==> config.mk <==
export PLATFORM = asap7
export DESIGN_NAME = router_ingress_fifo
export DESIGN_NICKNAME = d
export VERILOG_FILES = /design/src/rtl/router_pkg.sv /design/src/rtl/router_ingress_mem.sv /design/src/rtl/router_ingress_fifo.sv
export SDC_FILE = /design/constraint.sdc
export NUM_CORES = 1
export LEC_CHECK = 0
export ABC_AREA = 1
export BUFFER_PORTS_ARGS = -buffer_cell BUFx2_ASAP7_75t_R
export CAP_MARGIN = 20
export CORE_ASPECT_RATIO = 0.6
export CORE_MARGIN = 1.2
export CORE_UTILIZATION = 60
export CORNER = TC
export DETAILED_ROUTE_END_ITERATION = 7
export PLACE_DENSITY = 0.81
export SYNTH_ARGS = -nofsm -noshare
export SYNTH_HDL_FRONTEND = slang
export SYNTH_SLANG_ARGS = --single-unit
==> constraint.sdc <==
# times in ps, capacitances in fF
create_clock -name clk -period 366 [get_ports clk]
set_input_delay 73.2 -clock clk [delete_from_list [all_inputs] [get_ports clk]]
set_output_delay 73.2 -clock clk [all_outputs]
set_load 2 [all_outputs]
==> src/rtl/router_pkg.sv <==
// Types and constants shared by the 1-to-4 packet router and its ingress FIFO.
package router_pkg;

   localparam int ROUTER_DATA_W    = 8;
   localparam int ROUTER_ADDR_W    = 2;
   localparam int ROUTER_NUM_PORTS = 4;

   typedef struct packed {
      logic [ROUTER_ADDR_W-1:0] dest;
      logic [ROUTER_DATA_W-1:0] data;
   } router_entry_t;

endpackage

==> src/rtl/router_ingress_mem.sv <==
// Ingress FIFO storage: synchronous write port, asynchronous read port, no reset.
module router_ingress_mem #(
   parameter int DEPTH = 8,
   parameter int W     = 10
) (
   input  logic                     clk,
   input  logic                     we,
   input  logic [$clog2(DEPTH)-1:0] waddr,
   input  logic [W-1:0]             wdata,
   input  logic [$clog2(DEPTH)-1:0] raddr,
   output logic [W-1:0]             rdata
);

   logic [W-1:0] mem_q [DEPTH];

   always_ff @(posedge clk) begin
      if (we) mem_q[waddr] <= wdata;
   end

   assign rdata = mem_q[raddr];

endmodule

==> src/rtl/router_ingress_fifo.sv <==
// First-word-fall-through buffer between the packet source and the router.
// src_ready depends only on registered occupancy, so a full FIFO never pushes and pops together.
module router_ingress_fifo
   import router_pkg::*;
#(
   parameter int DEPTH  = 8,
   parameter int DATA_W = ROUTER_DATA_W,
   parameter int ADDR_W = ROUTER_ADDR_W
) (
   input  logic                       clk,
   input  logic                       rst,
   input  logic                       flush,
   input  logic                       src_valid,
   input  logic [DATA_W-1:0]          src_data,
   input  logic [ADDR_W-1:0]          src_dest,
   output logic                       src_ready,
   output logic                       pkt_valid,
   output logic [DATA_W-1:0]          data_in,
   output logic [ADDR_W-1:0]          dest_addr,
   input  logic                       ready_in,
   output logic [$clog2(DEPTH):0]     count,
   output logic                       full,
   output logic                       empty
);

   localparam int PTR_W = $clog2(DEPTH);
   localparam int CNT_W = PTR_W + 1;

   logic [PTR_W-1:0]         wr_ptr_q, wr_ptr_d;
   logic [PTR_W-1:0]         rd_ptr_q, rd_ptr_d;
   logic [CNT_W-1:0]         count_q, count_d;
   logic                     push, pop;
   logic [ADDR_W+DATA_W-1:0] rd_entry;

   assign full      = (count_q == CNT_W'(DEPTH));
   assign empty     = (count_q == '0);
   assign src_ready = !full;
   assign pkt_valid = !empty;
   assign push      = src_valid && src_ready;
   assign pop       = pkt_valid && ready_in;
   assign count     = count_q;

   always_comb begin
      wr_ptr_d = wr_ptr_q;
      rd_ptr_d = rd_ptr_q;
      count_d  = count_q;
      if (flush) begin
         wr_ptr_d = '0;
         rd_ptr_d = '0;
         count_d  = '0;
      end else begin
         if (push) wr_ptr_d = wr_ptr_q + PTR_W'(1);
         if (pop)  rd_ptr_d = rd_ptr_q + PTR_W'(1);
         case ({push, pop})
            2'b10:   count_d = count_q + CNT_W'(1);
            2'b01:   count_d = count_q - CNT_W'(1);
            default: count_d = count_q;
         endcase
      end
   end

   always_ff @(posedge clk) begin
      if (rst) begin
         wr_ptr_q <= '0;
         rd_ptr_q <= '0;
         count_q  <= '0;
      end else begin
         wr_ptr_q <= wr_ptr_d;
         rd_ptr_q <= rd_ptr_d;
         count_q  <= count_d;
      end
   end

   router_ingress_mem #(
      .DEPTH (DEPTH),
      .W     (ADDR_W + DATA_W)
   ) u_mem (
      .clk   (clk),
      .we    (push),
      .waddr (wr_ptr_q),
      .wdata ({src_dest, src_data}),
      .raddr (rd_ptr_q),
      .rdata (rd_entry)
   );

   assign {dest_addr, data_in} = rd_entry;

endmodule

==> metrics.log <==
INFO  metric min-delay-path-class = input pin to flop
INFO  metric regToRegEndpoint = u_mem.mem_q[3][7]
INFO  metric whs_path_depth = 2
INFO  metric hpwl = ~790 um
INFO  metric achievable-frequency = 2.75 GHz
INFO  metric clkTransAtPathRegs = around 30 ps
INFO  metric yosys_warnings = 1
INFO  metric cellPowerDensity = around 10000 nW/um^2
INFO  metric post_route_cells_drive_above_1_share = 0.286
INFO  metric max-vdd-ir-drop = 4.04 mV
INFO  metric detailroute.via_count = between 4000 and 5000
INFO  metric grt_setup_unrepaired = yes
INFO  metric gp_routability_congestion = around 0.55
INFO  metric detailed_routed_wire_length_on_m3 = 547 um
INFO  metric power.combinational.fraction = 0.169
INFO  metric x_dimension_of_the_die = approximately 16 um
INFO  metric globalRouteTotalUtil = 0.0888
INFO  metric critical_path.most_common_cell = AO21x1
INFO  metric synthesis.area = between 60 and 70 um^2
INFO  metric timing.critical_path.from_type = flop
INFO  metric worst_pin_slew = 123 ps
INFO  metric critPathRequiredTime = slightly below 300 ps
INFO  metric slowest_stage = DFFHQNx1
INFO  metric post_drt_via_cell_ratio = 7.41
INFO  metric ctsHtreeMaxLevel = 3
INFO  metric placeableCoreArea = about 100 um^2
INFO  metric die_h = between 10 and 15 um
INFO  metric power.sequential.fraction = 0.491
INFO  metric final_period_minus_worst_setup_slack = approximately 360 ps
INFO  metric finalClockSkew = around 4.5 ps
INFO  metric p_int = about 530 uW
INFO  metric initialDrtViolationCount = between 80 and 90
INFO  metric yosys.cell_types.count = 23
INFO  metric cts_buffer_depth = 2
INFO  metric setup_tns = 0 ps
INFO  metric result_of_the_run = complete, no violations
INFO  metric leakage_power = between 0.06 and 0.07 uW
INFO  metric reg2reg_from = count[0]
INFO  metric first_global_vias = roughly 3800
INFO  metric sinks_on_the_clock_net = a little over 90
INFO  metric drv_slew = 0
INFO  metric postSynthCellCount = between 400 and 500
INFO  metric finalWirelength = roughly 1200 um
INFO  metric portion_of_the_clock_cycle_consumed_by_the_worst_path_in_the_final_layout = 0.993
INFO  metric worst_skew_pair.late_latency = 66 ps
INFO  metric worst_slew_margin_rel = 0.617
INFO  metric timing.critical_path.fanout_max = 10
INFO  metric timing.critical_path.arrival = ~290 ps
INFO  metric cap_viol_max_count = 0
INFO  metric preCtsSetupSlack = roughly 54 ps
INFO  metric fin_total_pwr = roughly 710 uW
INFO  metric port_buffers = 32
INFO  metric yosysSeqAreaShare = 0.423
INFO  metric post_synth.cell_area_avg = 0.129 um^2
INFO  metric syn-num-nets = ~500
INFO  metric p_clk_frac = 0.340
INFO  metric area_growth = 8.23%
INFO  metric multiInputGateArea = roughly 32 um^2
INFO  metric antennaDiodeCount = 0
INFO  metric first_pass_iters = 6
INFO  metric grt_overflow = 0
INFO  metric routedWlPerCell = ~2.1 um
INFO  metric total_die_area = 164 um^2
INFO  metric switching_power = around 180 uW
INFO  metric final_worst_path_setup_slack = roughly 2.7 ps
INFO  metric timing.critical_path.slowest_cell_delay = between 60 and 70 ps
INFO  metric grt_max_degree = 41
INFO  metric register_area = 27.1 um^2
INFO  metric m4RoutedLength = 152 um
INFO  metric power_switching_share = 0.253
INFO  metric fin_nets = 532
INFO  metric floorplan.rows = 29
INFO  metric min-delay-start = src_data[3]
INFO  metric cts_root_buf = BUFx4
INFO  metric clock_tree_from_tritoncts = built
INFO  metric path_cells = BUFx3 -> BUFx12f -> AO21x1 -> AO21x1 -> AO21x1 -> NAND2x1 -> BUFx3
INFO  metric antenna_violating_nets_post_route = 0
INFO  metric detail_route.wirelength.m2 = between 400 and 500 um
INFO  metric number_of_cts_inserted_buffers = 9
INFO  metric min_delay_worst_endpoint = u_mem.mem_q[7][3]
INFO  metric final_util = 0.667
INFO  metric remaining_drc_errors = 0
INFO  metric timing.reg2reg.worst_path_depth = 6
INFO  metric hold_viol_final = 0
INFO  metric initial_utilization = 0.617
INFO  metric critPathCaptureType = output port
INFO  metric worst-r2r-setup-slack = slightly below 50 ps
INFO  metric critical_setup_path_class = flop to output port
INFO  metric setup_viol = 0
INFO  metric yosys_register_bits = 93
INFO  metric num-fill-cells = ~510
INFO  metric postCtsHoldBufs = 0
INFO  metric grt_pass1_wl = about 1900 um
INFO  metric boundaryPins = 33
synthesized netlist by cell type (all sizes together):
cell type / n / share of area
AND3: 8 / 0.013
OAI21: 4 / 0.0073
OA21: 64 / 0.10
INV: 19 / 0.015
NOR2: 28 / 0.040
XOR2: 2 / 0.0050
BUF: 41 / 0.057
NAND3: 2 / 0.0050
AO21: 122 / 0.17
FA: 1 / 0.0032
DFFHQN: 93 / 0.42
AOI21: 3 / 0.0055
NAND2: 106 / 0.15
AND2: 4 / 0.0055
XNOR2: 1 / 0.0025
flip-flops by register name, indices dropped and copies added (netlist names), named ones only:
| signal | flops |
|---|---|
| u_mem.mem_q | 80 |
| count | 4 |
| rd_ptr_q | 3 |
| wr_ptr_q | 3 |
kinds of logic (layout without fill, tap and decap cells):
logic type	count (synthesis)	after routing	share of synthesized area
compound gates	193	193	0.281
xor+xnor	3	3	0.00750
fa+ha+maj	1	1	0.00318
buf+inv	60	83	0.0714
flops	93	93	0.423
simple gates	148	148	0.214
cells in the final DEF (no fill, tap or decap), types with 2 or more instances in the layout:
| master | synthesis | final |
|---|---|---|
| BUFx12f | 0 | 2 |
| INVx2 | 0 | 2 |
| NOR2x2 | 2 | 2 |
| BUFx4 | 0 | 9 |
| NAND3x1 | 2 | 2 |
| INVx1 | 17 | 15 |
| NOR2x1 | 26 | 26 |
| NAND2x1 | 99 | 99 |
| DFFHQNx1 | 93 | 93 |
| OA21x2 | 64 | 64 |
| BUFx4f | 1 | 2 |
| XOR2x2 | 2 | 2 |
| BUFx6f | 7 | 2 |
| AND2x2 | 4 | 4 |
| NAND2x2 | 7 | 7 |
| INVx5 | 1 | 2 |
| BUFx2 | 26 | 25 |
| BUFx3 | 7 | 18 |
| AOI21x1 | 3 | 3 |
| OAI21x1 | 4 | 4 |
| AO21x1 | 122 | 122 |
| BUFx24 | 0 | 3 |
| AND3x1 | 7 | 7 |
worst max-delay path by stage:
stage	cells after the start	slack, ps	startpoint	endpoint
final	7	3	flop	data_in[0]
after global routing	7	-6	flop	data_in[0]
after CTS	6	2	flop	data_in[0]
after detailed placement	6	54	count[0]	u_mem.mem_q[3][7]
after global placement	6	58	count[0]	u_mem.mem_q[3][3]
after floorplan	8	75	count[2]	count[2]
final cells by class:
type,instances,area share
Multi-Input combinational cell,345,0.467
Tap cell,58,0.0244
Clock buffer,13,0.0332
Timing Repair Buffer,48,0.0630
Clock inverter,3,0.00756
Sequential cell,93,0.391
Inverter,19,0.0139
through the flow:
stage                     cells  cell area [um^2]  hold slack (ps)
after global placement      557              65.4             63.3
after detailed placement    557              65.4             64.5
final                       579              69.4             37.2
after floorplan             498              64.1             61.8
after CTS                   573              68.4             36.8
after global routing        579              69.4             34.8
power by group through the flow:
stage	Combinational, uW	Sequential, uW	Clock, uW
final	121	351	243
after global routing	126	352	252
after CTS	118	351	244
after detailed placement	118	363	0
after global placement	116	363	0
after floorplan	101	362	0
per-layer routing:
metal | up-vias | track usage | share of wire
M1 | 1674 | - | -
M2 | 2295 | 0.223 | 0.40
M3 | 282 | 0.159 | 0.45
M4 | 38 | 0.0356 | 0.12
M5 | 0 | 0.0177 | 0.021
M6 | 0 | 0 | 0
M7 | - | 0 | 0
what timing repair did:
action                                  CTS  global route
setup buffers                             0             2
gates resized for setup                   5            20
gates cloned                              0             4
pin swaps                                 0             5
endpoints found under the hold margin     0             0
endpoints found under the setup margin   10            10
critical path, delay by kind of cell (launching register included):
family | cells | cell delay (ps)
AO/OA/AOI/OAI | 3 | 67
buffers and inverters | 3 | 71
flip-flops | 1 | 65
AND/OR/NAND/NOR | 1 | 16
No activity file was read; power rests on OpenSTA's default activity.
